## config.mk

```make
export PLATFORM = asap7
export DESIGN_NAME = sensor_luz
export DESIGN_NICKNAME = d
export VERILOG_FILES = /design/src/rtl/sensor_luz.sv
export SDC_FILE = /design/constraint.sdc
export NUM_CORES = 1
export LEC_CHECK = 0
export ABC_CLOCK_PERIOD_IN_PS = 450
export BUFFER_PORTS_ARGS = -buffer_cell BUFx4_ASAP7_75t_R
export CAP_MARGIN = 0
export CORE_MARGIN = 2
export CORE_UTILIZATION = 50
export CORNER = TC
export CTS_CLUSTER_DIAMETER = 50
export DETAILED_ROUTE_END_ITERATION = 16
export GPL_TIMING_DRIVEN = 0
export PLACE_DENSITY = 0.82
export SYNTH_ARGS = -nofsm -noshare
export SYNTH_HDL_FRONTEND = slang
export SYNTH_SLANG_ARGS = --single-unit
```

## constraint.sdc

```tcl
# times in ps, capacitances in fF
create_clock -name clk -period 450 [get_ports clk]
set_clock_uncertainty 5 [all_clocks]
set_input_delay 67.5 -clock clk [delete_from_list [all_inputs] [get_ports clk]]
set_output_delay 67.5 -clock clk [all_outputs]
set_load 1 [all_outputs]
```

## src/rtl/sensor_luz.sv

```systemverilog
// Light-sensor acquisition: serial read of presence bit + 16-bit lux count, BCD conversion.
// Latency: IDLE exit to dato_valido = 35*CLK_DIV+17 cycles (present), 35*CLK_DIV+1 (absent).
// No backpressure: medir is accepted only in IDLE; requests while busy are dropped.
module sensor_luz #(
  parameter int CLK_DIV = 4,
  parameter int PERIODO = 1000000
) (
  input  logic        clk,
  input  logic        rst,
  input  logic        medir,
  input  logic        miso,
  output logic        cs_n,
  output logic        sclk,
  output logic [19:0] luxes,
  output logic        modLuz,
  output logic        dato_valido,
  output logic        ocupado
);

  localparam int PW = $clog2(PERIODO);
  localparam int DW = $clog2(CLK_DIV);
  localparam logic [PW-1:0] PER_MAX = PW'(PERIODO - 1);
  localparam logic [DW-1:0] DIV_MAX = DW'(CLK_DIV - 1);

  typedef enum logic [2:0] {
    IDLE  = 3'd0,
    START = 3'd1,
    SHIFT = 3'd2,
    STOP  = 3'd3,
    CONV  = 3'd4,
    DONE  = 3'd5
  } state_t;

  state_t          r_state;
  logic [PW-1:0]   r_per;
  logic [DW-1:0]   r_div;
  logic [4:0]      r_bit;
  logic [3:0]      r_it;
  logic            r_aus;
  logic [15:0]     r_raw;
  logic [35:0]     r_dd;
  logic            r_cs_n;
  logic            r_sclk;
  logic [19:0]     r_luxes;
  logic            r_mod;
  logic            r_vld;
  logic            r_ocu;

  logic            w_start;
  logic [19:0]     w_adj;
  logic [35:0]     w_cat;
  logic [35:0]     w_dd_next;

  // A read begins from IDLE on an explicit request or when the period expires;
  // both in the same cycle still yield a single read.
  assign w_start = (r_state == IDLE) && (medir || (r_per == PER_MAX));

  // Period counter: restarts on each IDLE exit and saturates so a long read
  // leads straight into the next one once IDLE is reached.
  always_ff @(posedge clk or posedge rst) begin
    if (rst) begin
      r_per <= '0;
    end else if (w_start) begin
      r_per <= '0;
    end else if (r_per != PER_MAX) begin
      r_per <= r_per + 1'b1;
    end
  end

  // Double-dabble step: add 3 to every BCD digit >= 5, then shift {bcd, raw} left.
  always_comb begin
    w_adj = r_dd[35:16];
    for (int d = 0; d < 5; d++) begin
      if (r_dd[16 + 4*d +: 4] >= 4'd5) begin
        w_adj[4*d +: 4] = r_dd[16 + 4*d +: 4] + 4'd3;
      end
    end
  end

  assign w_cat     = {w_adj, r_dd[15:0]};
  assign w_dd_next = w_cat << 1;

  // Main sequencer with registered serial-interface and result outputs.
  always_ff @(posedge clk or posedge rst) begin
    if (rst) begin
      r_state <= IDLE;
      r_div   <= '0;
      r_bit   <= '0;
      r_it    <= '0;
      r_aus   <= 1'b0;
      r_raw   <= '0;
      r_dd    <= '0;
      r_cs_n  <= 1'b1;
      r_sclk  <= 1'b0;
      r_luxes <= '0;
      r_mod   <= 1'b0;
      r_vld   <= 1'b0;
      r_ocu   <= 1'b0;
    end else begin
      r_vld <= 1'b0;
      case (r_state)
        IDLE: begin
          if (w_start) begin
            r_state <= START;
            r_cs_n  <= 1'b0;
            r_ocu   <= 1'b1;
            r_div   <= '0;
          end
        end
        START: begin
          // Chip select settles for one half-period; slot 0 rises at its end
          // and the presence bit is captured on that same edge.
          if (r_div == DIV_MAX) begin
            r_div   <= '0;
            r_bit   <= '0;
            r_sclk  <= 1'b1;
            r_aus   <= miso;
            r_state <= SHIFT;
          end else begin
            r_div <= r_div + 1'b1;
          end
        end
        SHIFT: begin
          // Each slot: high half-period then low half-period. Data is taken
          // on the rising edge of the next slot, MSB of raw first.
          if (r_div == DIV_MAX) begin
            r_div <= '0;
            if (r_sclk) begin
              r_sclk <= 1'b0;
            end else if (r_bit == 5'd16) begin
              r_cs_n  <= 1'b1;
              r_state <= STOP;
            end else begin
              r_bit  <= r_bit + 1'b1;
              r_sclk <= 1'b1;
              r_raw  <= {r_raw[14:0], miso};
            end
          end else begin
            r_div <= r_div + 1'b1;
          end
        end
        STOP: begin
          if (r_aus) begin
            // No sensor: report zero and skip the conversion.
            r_luxes <= '0;
            r_mod   <= 1'b0;
            r_vld   <= 1'b1;
            r_state <= DONE;
          end else begin
            r_dd    <= {20'd0, r_raw};
            r_it    <= '0;
            r_state <= CONV;
          end
        end
        CONV: begin
          r_dd <= w_dd_next;
          if (r_it == 4'd15) begin
            // Final iteration result goes straight to the output register.
            r_luxes <= w_dd_next[35:16];
            r_mod   <= 1'b1;
            r_vld   <= 1'b1;
            r_state <= DONE;
          end else begin
            r_it <= r_it + 1'b1;
          end
        end
        DONE: begin
          r_ocu   <= 1'b0;
          r_state <= IDLE;
        end
        default: begin
          r_cs_n  <= 1'b1;
          r_sclk  <= 1'b0;
          r_ocu   <= 1'b0;
          r_state <= IDLE;
        end
      endcase
    end
  end

  assign cs_n        = r_cs_n;
  assign sclk        = r_sclk;
  assign luxes       = r_luxes;
  assign modLuz      = r_mod;
  assign dato_valido = r_vld;
  assign ocupado     = r_ocu;

endmodule

```

# After elaboration in Yosys (flattened, before gate mapping)
# Index checks and enable logic that the tools add are counted.
# W data, S select, Z words.
# totals
ff_bits,112
out_inout_bits,25
wordCells,124
inputBits,4
# classes
order_cmp,5
eq_ne,20
bitwise,5
n_reduce_logical,22
n_mux,49
add_sub_neg,9
# ops
op,count
$mux W20,4
$pmux W36 S2,1
$pmux W20 S2,1
$mux W36,1
$mux W4,6
$mux W3,7
$add A20 B1 Y20 const B,1
$eq A20 B20 Y1 const B,1
$ge A4 B3 Y1 const B,5
$mux W5,4
$ne A2 B2 Y1 const B,10
$ne A20 B20 Y1 const B,1
$add A4 B2 Y4 const B,4
$pmux W3 S5,1
$mux W1,14
$reduce_or A4 Y1,3
$pmux W5 S2,1
$reduce_and A5 Y1,2
$reduce_and A3 Y1,3
$pmux W4 S2,1
$reduce_and A2 Y1,4
$reduce_bool A2 Y1,4
$eq A3 B2 Y1 const B,2
$eq A3 B3 Y1 const B,2
other kinds (19),27

# Logic depth before layout (Yosys ltp)
# Gate-level depths: netlist of run 1.
# depth
depth_word,5
mapped_depth,8

# Worst setup path after synthesis of run 1
# OpenSTA, ideal clock, no wires.
# synth_timing
kind,reg-to-reg
start,register r_per[2]
end,register r_per[17]
n_path_buf,0
slack_ps,129.4
stages_incl_launch_ff,6
synth_period_minus_slack_ps,320.6
t_arrival_ps,296.9
required_time_ps,426.3
cell_sequence,DFFASRHQNx1 > OR5x1 > OR4x2 > OR4x1 > XOR2x2 > AND2x2
# synth_between
elab_chain_cells,4
elab_cells_between_ends,8
cone_classes,add/sub (1); eq/ne (2); mux (2); reduce/logical (3)
# synth_rtl
element,line,source
"start, declared",35,logic [PW-1:0] r_per;
"start signal, assigned",66,r_per <= r_per + 1'b1;
"parallel branches: the longest is 4 deep, another holds $add A20 B1 Y20",--,
# Parallel ways; which one is timed is not known. The select of a mux whose other input is x is not followed.
# A chain may end at the register's enable or synchronous reset.

# Final worst setup path of run 1
# layout_timing
start,register r_per[2]
end,register r_per[16]
# Same word-level chain as after synthesis.

==> summary.txt, run 1 <==
Sequential-to-total area share from yosys stat = 50.8%
Reg clk slew, reported paths = 30 ps
Synth Area per Inst = 0.145 µm²
Num CTS Buffers = 9
TNS Setup = 0 ps
Worst skew pair latency = 69 ps
# Max-Cap Violations = 0
Mapped Area = 83.6 µm²
Slew @ Worst Pin = 87.7 ps
Layout Cells excl Fill = 825
R2R Path Start = r_per[2]$_DFFE_PP0P_
Post-CTS Setup Bufs = 0
Leakage = 0.0720 µW
CTS Hold Bufs = 0
Reg2reg setup slack = 103 ps
Initial Util = 51.2%
Layout area overhead = 15.4%
Mapped Cells = 575
Post_cts resized = 0
Worst EP required = 496 ps
Outcome = complete, no violations
FF-to-FF End = r_per[16]$_DFFE_PP0P_
Top FF cell, synth = DFFASRHQNx1
Clock Path Buffers = 2
Most frequent cell after synthesis = DFFASRHQNx1
Power consumption = 812 µW
M4 WL = 125 µm
Clock share of power = 18.8%
VDD IR max = 2970 µV
Hold Slack = 14.4 ps
Reg power frac = 42.7%
Kind of critical path = reg -> reg
RSZ-0062 raised after global routing = false
Via count = 5662
Inst Count DP = 810
CP startpoint kind = flop
CP Max Fanout = 7
Root Driver = BUFx4
TritonCTS clock tree = built
Max Slew Vio Count = 0
Max Clock Freq = 2.88 GHz
Power Density = 8420 mW/mm²
Area of the die = 287 µm²
Switching pwr = 320 µW
Final Setup Violations = 0
H-tree depth = 3
Total routed wirelength = 1430 µm
Largest area contributor in the netlist = DFFASRHQNx1
Input/output buffers = 28
DRT iter0 DRCs = 231
Drt pass-1 iters = 4
Placer congestion estimate = 0.560
Share of cells above drive strength 1 = 23.4%
Hold Path Class = in -> async
Syn. warnings = 1
First-pass GRT wire length = 2420 µm
Die width = 16.9 µm
Die H = 16.9 µm
DR vias/cell = 6.86
Post-synth top area share = 50.8%
GR Util All Layers = 6.26%
Period utilization = 77.2%
Clock Sink Count = 112
Final antenna-violating net count = 0
Net count, final = 731
Gate power share = 38.6%
N_diodes = 0
Core footprint = 163 µm²
WL/cell = 1.73 µm
Slew margin rel. = 72.6%
Synth top cells by count = 112 x DFFASRHQNx1, 81 x INVx1, 69 x AO21x1
I/O pin count = 29
Async SR Flop Fraction = 100%
DP Wirelength = 1060 µm
Netlist cell types = 35
WL M3 = 761 µm
Number of global-route vias before repair = 5213
Worst path arrival time = 393 ps
Reg2reg path depth = 5
Global route overflow = 0
Final hold viol count = 0
Worst setup EP type = flop
P_int = 492 µW
Period minus WS final = 347 ps
Switching share of total power = 39.4%
Largest net degree at the start of global routing = 50
Final routed DRC violation total = 0
Flops & latches, synth = 112
Routed length on M2 = 513 µm
Largest cells by area after synthesis = DFFASRHQNx1 51%, AO21x1 7.2%, NAND2x1 4.3%
FP Rows = 47
worst max-delay path, stage by stage (launching register included):
cell         delay (ps)
DFFASRHQNx1          80
OR5x1                70
OR4x2                62
OR5x1                62
OAI21x1              18
AND3x2               30
sequential cells by signal (all words and copies together) (netlist names), 2 cells and up:
register and count:
r_it 4, r_state 3, r_per 20, r_dd 36
r_div 2, luxes 20, r_raw 16, r_bit 5
final cells by class:
type	count	area, µm²
tie cells	112	4.90
inverters	81	3.57
multi-input cells	355	35.5
flip-flops and latches	112	42.5
clock inverters	4	0.335
plain buffers	26	2.03
repair buffers	30	3.62
fillers	830	66.7
well taps	94	2.74
clock buffers	11	1.30
worst max path at each step:
| stage | from | end | slack (ps) | cells after the start |
|---|---|---|---|---|
| 2_1_floorplan | r_per[2]$_DFFE_PP0P_ | r_per[17]$_DFFE_PP0P_ | 129 | 5 |
| 4_1_cts | r_per[2]$_DFFE_PP0P_ | r_per[16]$_DFFE_PP0P_ | 106 | 5 |
| 3_3_place_gp | rst | cs_n$_DFFE_PP1P_ | 89 | 2 |
| 6_report | r_per[2]$_DFFE_PP0P_ | r_per[16]$_DFFE_PP0P_ | 103 | 5 |
| 5_1_grt | r_per[2]$_DFFE_PP0P_ | r_per[16]$_DFFE_PP0P_ | 97 | 5 |
| 3_5_place_dp | r_per[2]$_DFFE_PP0P_ | r_per[16]$_DFFE_PP0P_ | 111 | 5 |
layer usage:
layer | part of all wire [%] | GRT usage, %
M7 | 0 | 0
M3 | 53 | 13.5
M2 | 36 | 13.7
M5 | 2.0 | 1.64
M6 | 0 | 0
M4 | 8.7 | 1.39
kinds of logic after synthesis:
logic type | Yosys count | share of synthesized area (%)
buffers and inverters | 107 | 6.67
and+or+nand+nor | 184 | 19.9
AOI/OAI and AO/OA | 161 | 20.7
xor gates and xnor gates | 10 | 1.92
DFF | 112 | 50.8
other | 1 | 0.0523
power groups by stage:
stage | clock [µW] | combinational, µW | sequential (µW)
after floorplan | 0 | 268 | 347
after global placement | 0 | 304 | 352
after detailed placement | 0 | 312 | 354
after CTS | 154 | 313 | 346
after global routing | 162 | 330 | 350
final | 153 | 313 | 346
cells in the final DEF, fill, tap and decap left out, types with 2 or more instances in the layout:
master / count
AND2x2: 33
AND3x1: 33
AO21x1: 69
AO221x1: 5
AO22x1: 4
AO32x1: 4
AOI21x1: 19
AOI22x1: 2
BUFx2: 21
BUFx3: 4
BUFx4: 37
DFFASRHQNx1: 112
INVx1: 80
INVx3: 3
NAND2x1: 41
NOR2x1: 25
NOR3x1: 2
OA211x2: 25
OA21x2: 11
OAI21x1: 15
OAI22x1: 3
OR2x2: 14
OR3x1: 18
OR4x1: 11
OR4x2: 2
OR5x1: 2
TIEHIx1: 112
XNOR2x2: 5
XOR2x2: 5
through the flow:
stage | setup WS [ps] | instance area, µm² | util, %
after floorplan | 129 | 88.4 | -
after global placement | 89.1 | 94.0 | 57.7
after detailed placement | 111 | 94.8 | 58.1
after CTS | 106 | 96.4 | 59.1
after global routing | 96.7 | 96.4 | 59.1
final | 103 | 96.4 | 59.1
Power figures use the tool's default switching activity.
==> inputs of run 2 (changes only) <==
--- a/config.mk
+++ b/config.mk
@@ -5,7 +5,7 @@
 export SDC_FILE = /design/constraint.sdc
 export NUM_CORES = 1
 export LEC_CHECK = 0
-export ABC_CLOCK_PERIOD_IN_PS = 450
+export ABC_CLOCK_PERIOD_IN_PS = 330
 export BUFFER_PORTS_ARGS = -buffer_cell BUFx4_ASAP7_75t_R
 export CAP_MARGIN = 0
 export CORE_MARGIN = 2
@@ -14,7 +14,7 @@
 export CTS_CLUSTER_DIAMETER = 50
 export DETAILED_ROUTE_END_ITERATION = 16
 export GPL_TIMING_DRIVEN = 0
-export PLACE_DENSITY = 0.82
+export PLACE_DENSITY = 0.79
 export SYNTH_ARGS = -nofsm -noshare
 export SYNTH_HDL_FRONTEND = slang
 export SYNTH_SLANG_ARGS = --single-unit
==> constraint.sdc (replaced) <==
# times in ps, capacitances in fF
create_clock -name clk -period 330 [get_ports clk]
set_clock_uncertainty 5 [all_clocks]
set_input_delay 49.5 -clock clk [delete_from_list [all_inputs] [get_ports clk]]
set_output_delay 49.5 -clock clk [all_outputs]
set_load 1 [all_outputs]
==> run 2 against run 1 <==
Net effect:
- sequential share of layout area decreased by 0.48 points
- count of clock-buffer cells in the layout is 3 higher
- die area did not move
- first-iteration DRC count fell by 13%
- combinational power rose by 41%
- critical path depth is the same
- global-route usage about the same
- worst setup slack lost 96 ps
- via count shrank 0.46%
- wire length up 0.35%
- core utilization rose by 0.65 points
- critical path type unchanged
- critical endpoint is now r_per[17]$_DFFE_PP0P_
- largest cell class unchanged
- largest power group unchanged
- highest routed layer unchanged
==> summary.txt, run 2 (synthesis results as in run 1) <==
Outcome = complete, no violations
RSZ-0062 raised after global routing = false
Largest net degree at the start of global routing = 46
WL/cell = 1.72 µm
Kind of critical path = reg -> reg
Final Worst Setup Slack = 6.84 ps
Clock Path Buffers = 2
TritonCTS clock tree = built
Core footprint = 163 µm²
Drt pass-1 iters = 3
Power Density = 11600 mW/mm²
# Max-Cap Violations = 0
H-tree depth = 3
FP Rows = 47
Die width = 16.9 µm
Worst path arrival time = 370 ps
DP Wirelength = 1040 µm
DR vias/cell = 6.77
Hold Slack = 11.4 ps
Total routed wirelength = 1440 µm
Multi-input logic area = 35.6 µm²
Final hold viol count = 0
Initial Util = 51.2%
Final routed DRC violation total = 0
Number of global-route vias before repair = 5086
Share of cells above drive strength 1 = 24.5%
Max Slew Vio Count = 0
Placer congestion estimate = 0.543
Number of fill cells = 841
CP startpoint kind = flop
Worst EP required = 377 ps
Area of the die = 287 µm²
CP Max Fanout = 7
DRT iter0 DRCs = 200
Max Clock Freq = 3.09 GHz
Storage element area = 42.5 µm²
Dpl ws = -8.03 ps
Worst setup EP type = flop
Num CTS Buffers = 9
Net count, final = 739
Root Driver = BUFx4
Global route overflow = 0
Reg clk slew, reported paths = 30 ps
Final design area excluding fillers = 97.5 µm²
N_diodes = 0
Slew margin rel. = 70.6%
Period utilization = 97.9%
Placed cell area = 94.9 µm²
Input/output buffers = 28
Slew @ Worst Pin = 93.9 ps
Via count = 5636
Most frequent cells in the layout = 112 x DFFASRHQNx1, 112 x TIEHIx1, 80 x INVx1, 69 x AO21x1, 40 x NAND2x1
Worst skew pair latency = 68 ps
Hold Path Class = in -> async
Biggest register = r_dd
I/O pin count = 29
First-pass GRT wire length = 2390 µm
VDD IR max = 3610 µV
Final Setup Violations = 0
Clock Sink Count = 112
Layout area overhead = 16.7%
Final antenna-violating net count = 0
Die H = 16.9 µm
Period minus WS final = 323 ps
Number of flip-flops in the largest register = 36
GR Util All Layers = 6.21%
Leakage = 0.0737 µW
==> run 2: path summary, 6_finish.rpt <==
check | startpoint | endpoint | slack [ps] | depth (start not counted)
setup / recovery | r_per[3]$_DFFE_PP0P_ | r_per[17]$_DFFE_PP0P_ | 7 | 5
hold / removal | rst | r_per[10]$_DFFE_PP0P_ | 11 | 3
setup reg to reg | r_per[3]$_DFFE_PP0P_ | r_per[17]$_DFFE_PP0P_ | 7 | 5
hold reg to reg | r_dd[15]$_DFFE_PP0P_ | r_dd[16]$_DFFE_PP0P_ | 52 | 1
max in group asynchronous | rst | r_dd[6]$_DFFE_PP0P_ | 185 | 5
min in group clk | medir | r_div[1]$_DFFE_PP0P_ | 19 | 4
==> run 2: metal layers <==
metal / share of wire [%] / global-route usage, % / wire length [µm]
M6: 0 / 0 / 0
M4: 8.4 / 1.44 / 120
M2: 38 / 14.3 / 547
M7: 0 / 0 / 0
M5: 2.0 / 1.84 / 28
M3: 51 / 12.6 / 738
==> run 2: through the flow <==
step / power, µW / util (%) / instances / setup TNS (ps)
floorplan: 838 / - / 686 / 0
global placement: 895 / 57.7 / 808 / -22.4
detailed placement: 908 / 58.2 / 810 / -23.2
CTS: 1130 / 59.6 / 830 / 0
global route: 1180 / 59.8 / 833 / 0
finish: 1130 / 59.8 / 833 / 0
==> run 2: area by class of cell <==
cell class                      instances  area share, %
Sequential cell                       112           43.5
Multi-Input combinational cell        355           36.5
Tie cell                              112           5.02
Timing Repair Buffer                   38           4.50
Inverter                               81           3.66
Tap cell                               94           2.81
Buffer                                 26           2.09
Clock buffer                           14           1.79
Clock inverter                          1         0.0897
==> run 2: critical path, cell delays in order (launching register included) <==
cell and delay, ps:
DFFASRHQNx1 69, OR5x1 62, OR4x2 60, OR4x1 52, XOR2x2 38, AND2x2 19
==> run 2: power by group <==
group | total, µW | switching [µW] | internal, µW
Combinational | 442 | 242 | 200
Clock | 224 | 124 | 99.4
Sequential | 469 | 68.2 | 401
Total | 1130 | 434 | 700
==> run 2: what timing repair did <==
item	4_1_cts	5_1_grt
setup buffers	4	1
endpoints found under the hold margin	25	2
setup endpoints to repair	9	12
pin swaps	1	0
gates resized for setup	1	2
hold buffers	1	2
cloned	0	0
==> inputs of run 3 (changes only) <==
--- a/config.mk
+++ b/config.mk
@@ -5,6 +5,7 @@
 export SDC_FILE = /design/constraint.sdc
 export NUM_CORES = 1
 export LEC_CHECK = 0
+export ABC_AREA = 1
 export ABC_CLOCK_PERIOD_IN_PS = 330
 export BUFFER_PORTS_ARGS = -buffer_cell BUFx4_ASAP7_75t_R
 export CAP_MARGIN = 0
==> run 3 against run 2 <==
Net effect:
- final cell count rose by 7.2%
- sequential power shrank 16%
- combinational power rose by 6.8%
- core utilization shrank 0.21 points
- register-to-register slack hardly changed
- die area increased by 4.8%
- wire length hardly changed
- hold slack better by 3.6 ps
- count of clock-buffer cells in the layout is 3 lower
- critical path type unchanged
- critical endpoint is now r_raw[5]$_DFFE_PP0P_
- highest routed layer unchanged
==> summary.txt, run 3 <==
Outcome = complete, no violations
Largest area contributor in the netlist = DFFASRHQNx1
VDD IR max = 3710 µV
Async SR Flop Fraction = 100%
Layout area overhead = 15.0%
Number of global-route vias before repair = 5348
Total routed wirelength = 1430 µm
Net count, final = 796
Slew @ Worst Pin = 111 ps
Worst skew pair latency = 69 ps
CP Max Fanout = 10
I/O pin count = 29
Storage element area = 42.5 µm²
Dpl ws = 15.3 ps
Post_cts resized = 0
Cell Chain, Critical Path = NAND2x2 > NOR2x2 > INVx2 > AO21x1 > INVx2 > NAND2x2 > NOR2x2 > BUFx6f > NOR2x1 > AO21x1
WL M3 = 737 µm
Biggest register = r_dd
Core footprint = 171 µm²
Die H = 17.3 µm
Share of cells above drive strength 1 = 20.5%
Drt pass-1 iters = 3
Worst path arrival time = 368 ps
Post-synth top area share = 47.8%
Input/output buffers = 28
Clock Path Buffers = 2
DRT iter0 DRCs = 139
Placed cell area = 100 µm²
Num CTS Buffers = 9
CP startpoint kind = flop
Kind of critical path = reg -> reg
Worst EP required = 376 ps
Final hold viol count = 0
Routed length on M2 = 558 µm
# Max-Cap Violations = 0
Mapped Cells = 637
Final antenna-violating net count = 0
Top FF cell, synth = DFFASRHQNx1
Global route overflow = 0
Max Slew Vio Count = 0
Sequential-to-total area share from yosys stat = 47.8%
Grt M3 use = 12.2%
Final Setup Violations = 0
Slowest-stage cell, CP = DFFASRHQNx1
First-pass GRT wire length = 2440 µm
Most frequent cell after synthesis = DFFASRHQNx1
Initial Util = 51.8%
Worst setup EP type = flop
Synth Area per Inst = 0.139 µm²
M4 WL = 115 µm
Final design area excluding fillers = 102 µm²
Reg clk slew, reported paths = 31 ps
DR vias/cell = 6.37
Grt M4 use = 1.38%
RSZ-0062 raised after global routing = true
Most frequent cells in the layout = 112 x DFFASRHQNx1, 112 x TIEHIx1, 105 x INVx1, 87 x AO21x1, 71 x NOR2x1
Area of the die = 300 µm²
Mapped Area = 88.9 µm²
Slew margin rel. = 65.3%
Largest cells by area after synthesis = DFFASRHQNx1 48%, AO21x1 8.6%, NOR2x1 7.0%
N_diodes = 0
DP Wirelength = 1090 µm
Period utilization = 97.6%
Number of fill cells = 860
Global routing's busiest layer = M2
Die width = 17.3 µm
Max Clock Freq = 3.11 GHz
Largest net degree at the start of global routing = 49
Clock Sink Count = 112
GR Util All Layers = 5.96%
Flops & latches, synth = 112
Power Density = 10600 mW/mm²
Number of flip-flops in the largest register = 36
Placer congestion estimate = 0.551
Period minus WS final = 322 ps
Leakage = 0.0786 µW
Final routed DRC violation total = 0
TritonCTS clock tree = built
H-tree depth = 3
WL/cell = 1.61 µm
M2 Use GR = 13.9%
Crit-path max cell delay = 89 ps
Synth top cells by count = 112 x DFFASRHQNx1, 106 x INVx1, 87 x AO21x1
Netlist cell types = 32
Via count = 5688
Syn. warnings = 1
Multi-input logic area = 39.0 µm²
Hold Path Class = in -> async
Root Driver = BUFx4
Final Worst Setup Slack = 8.02 ps
FP Rows = 48
[run 3: changes by cell type after synthesis, sizes merged, moves of 12 or more]
cell	before	now
OAI21	15	43
OA211	25	0
OR2	14	0
OR4	13	1
AND3	34	18
INV	81	113
NOR2	25	77
OR3	18	31
AO21	69	96
[run 3: through the flow]
| step | power (µW) | util (%) | cells | setup TNS (ps) | hold slack (ps) |
|---|---|---|---|---|---|
| floorplan | 810 | - | 748 | 0 | 49.7 |
| global placement | 864 | 58.0 | 872 | -14.0 | 51.4 |
| detailed placement | 876 | 58.4 | 874 | 0 | 51.5 |
| CTS | 1090 | 59.5 | 892 | 0 | 15.6 |
| global route | 1130 | 59.6 | 893 | -3.04 | 13.8 |
| finish | 1080 | 59.6 | 893 | 0 | 15.0 |
[run 3: final timing paths]
check | startpoint | to | slack, ps | depth (start not counted)
setup reg to reg | r_state[2]$_DFFE_PP0P_ | r_raw[5]$_DFFE_PP0P_ | 8 | 10
max in group asynchronous | rst | r_raw[3]$_DFFE_PP0P_ | 176 | 5
min in group clk | miso | r_aus$_DFFE_PP0P_ | 18 | 3
setup / recovery | r_state[2]$_DFFE_PP0P_ | r_raw[5]$_DFFE_PP0P_ | 8 | 10
hold reg to reg | r_dd[8]$_DFFE_PP0P_ | r_dd[8]$_DFFE_PP0P_ | 50 | 1
hold / removal | rst | luxes[19]$_DFFE_PP0P_ | 15 | 3
[run 3: per-layer routing]
metal	part of all wire (%)	vias to the layer above
M2	39	3170
M7	0	-
M6	0	0
M5	1.5	0
M3	51	267
M4	8.0	23
M1	-	2228
[run 3: kinds of logic after synthesis]
group	Yosys count	synth area share, %
AND/OR/NAND/NOR	201	21.1
AO/OA/AOI/OAI	176	20.4
buffers and inverters	134	8.32
flip-flops	112	47.8
XOR/XNOR	13	2.35
other	1	0.0492
[run 3: where the power goes]
part | switching [µW] | internal (µW) | total, µW
registers | 52.8 | 342 | 395
logic | 278 | 193 | 472
clock network | 135 | 81.0 | 216
[run 3: cell type report]
class                      instances  area share, %
timing repair buffer              33           3.77
sequential                       112           41.6
clock buffer                      11           1.27
multi-input combinational        390           38.1
clock inverter                     5          0.457
tie                              112           4.80
tap                               96           2.74
buffer                            21           2.26
inverter                         113           5.01
[run 3: worst max-delay path: cells and delay by family, from the launching register on]
family	cells	cell delay, ps
and+or+nand+nor	5	103
buffers and inverters	3	59
DFF	1	89
AOI/OAI and AO/OA	2	43
[run 3: repair_timing]
action / 4_1_cts / 5_1_grt
setup endpoints to repair: 0 / 2
hold endpoints to repair: 8 / 0
hold buffers: 2 / 0
setup buffers: 0 / 1
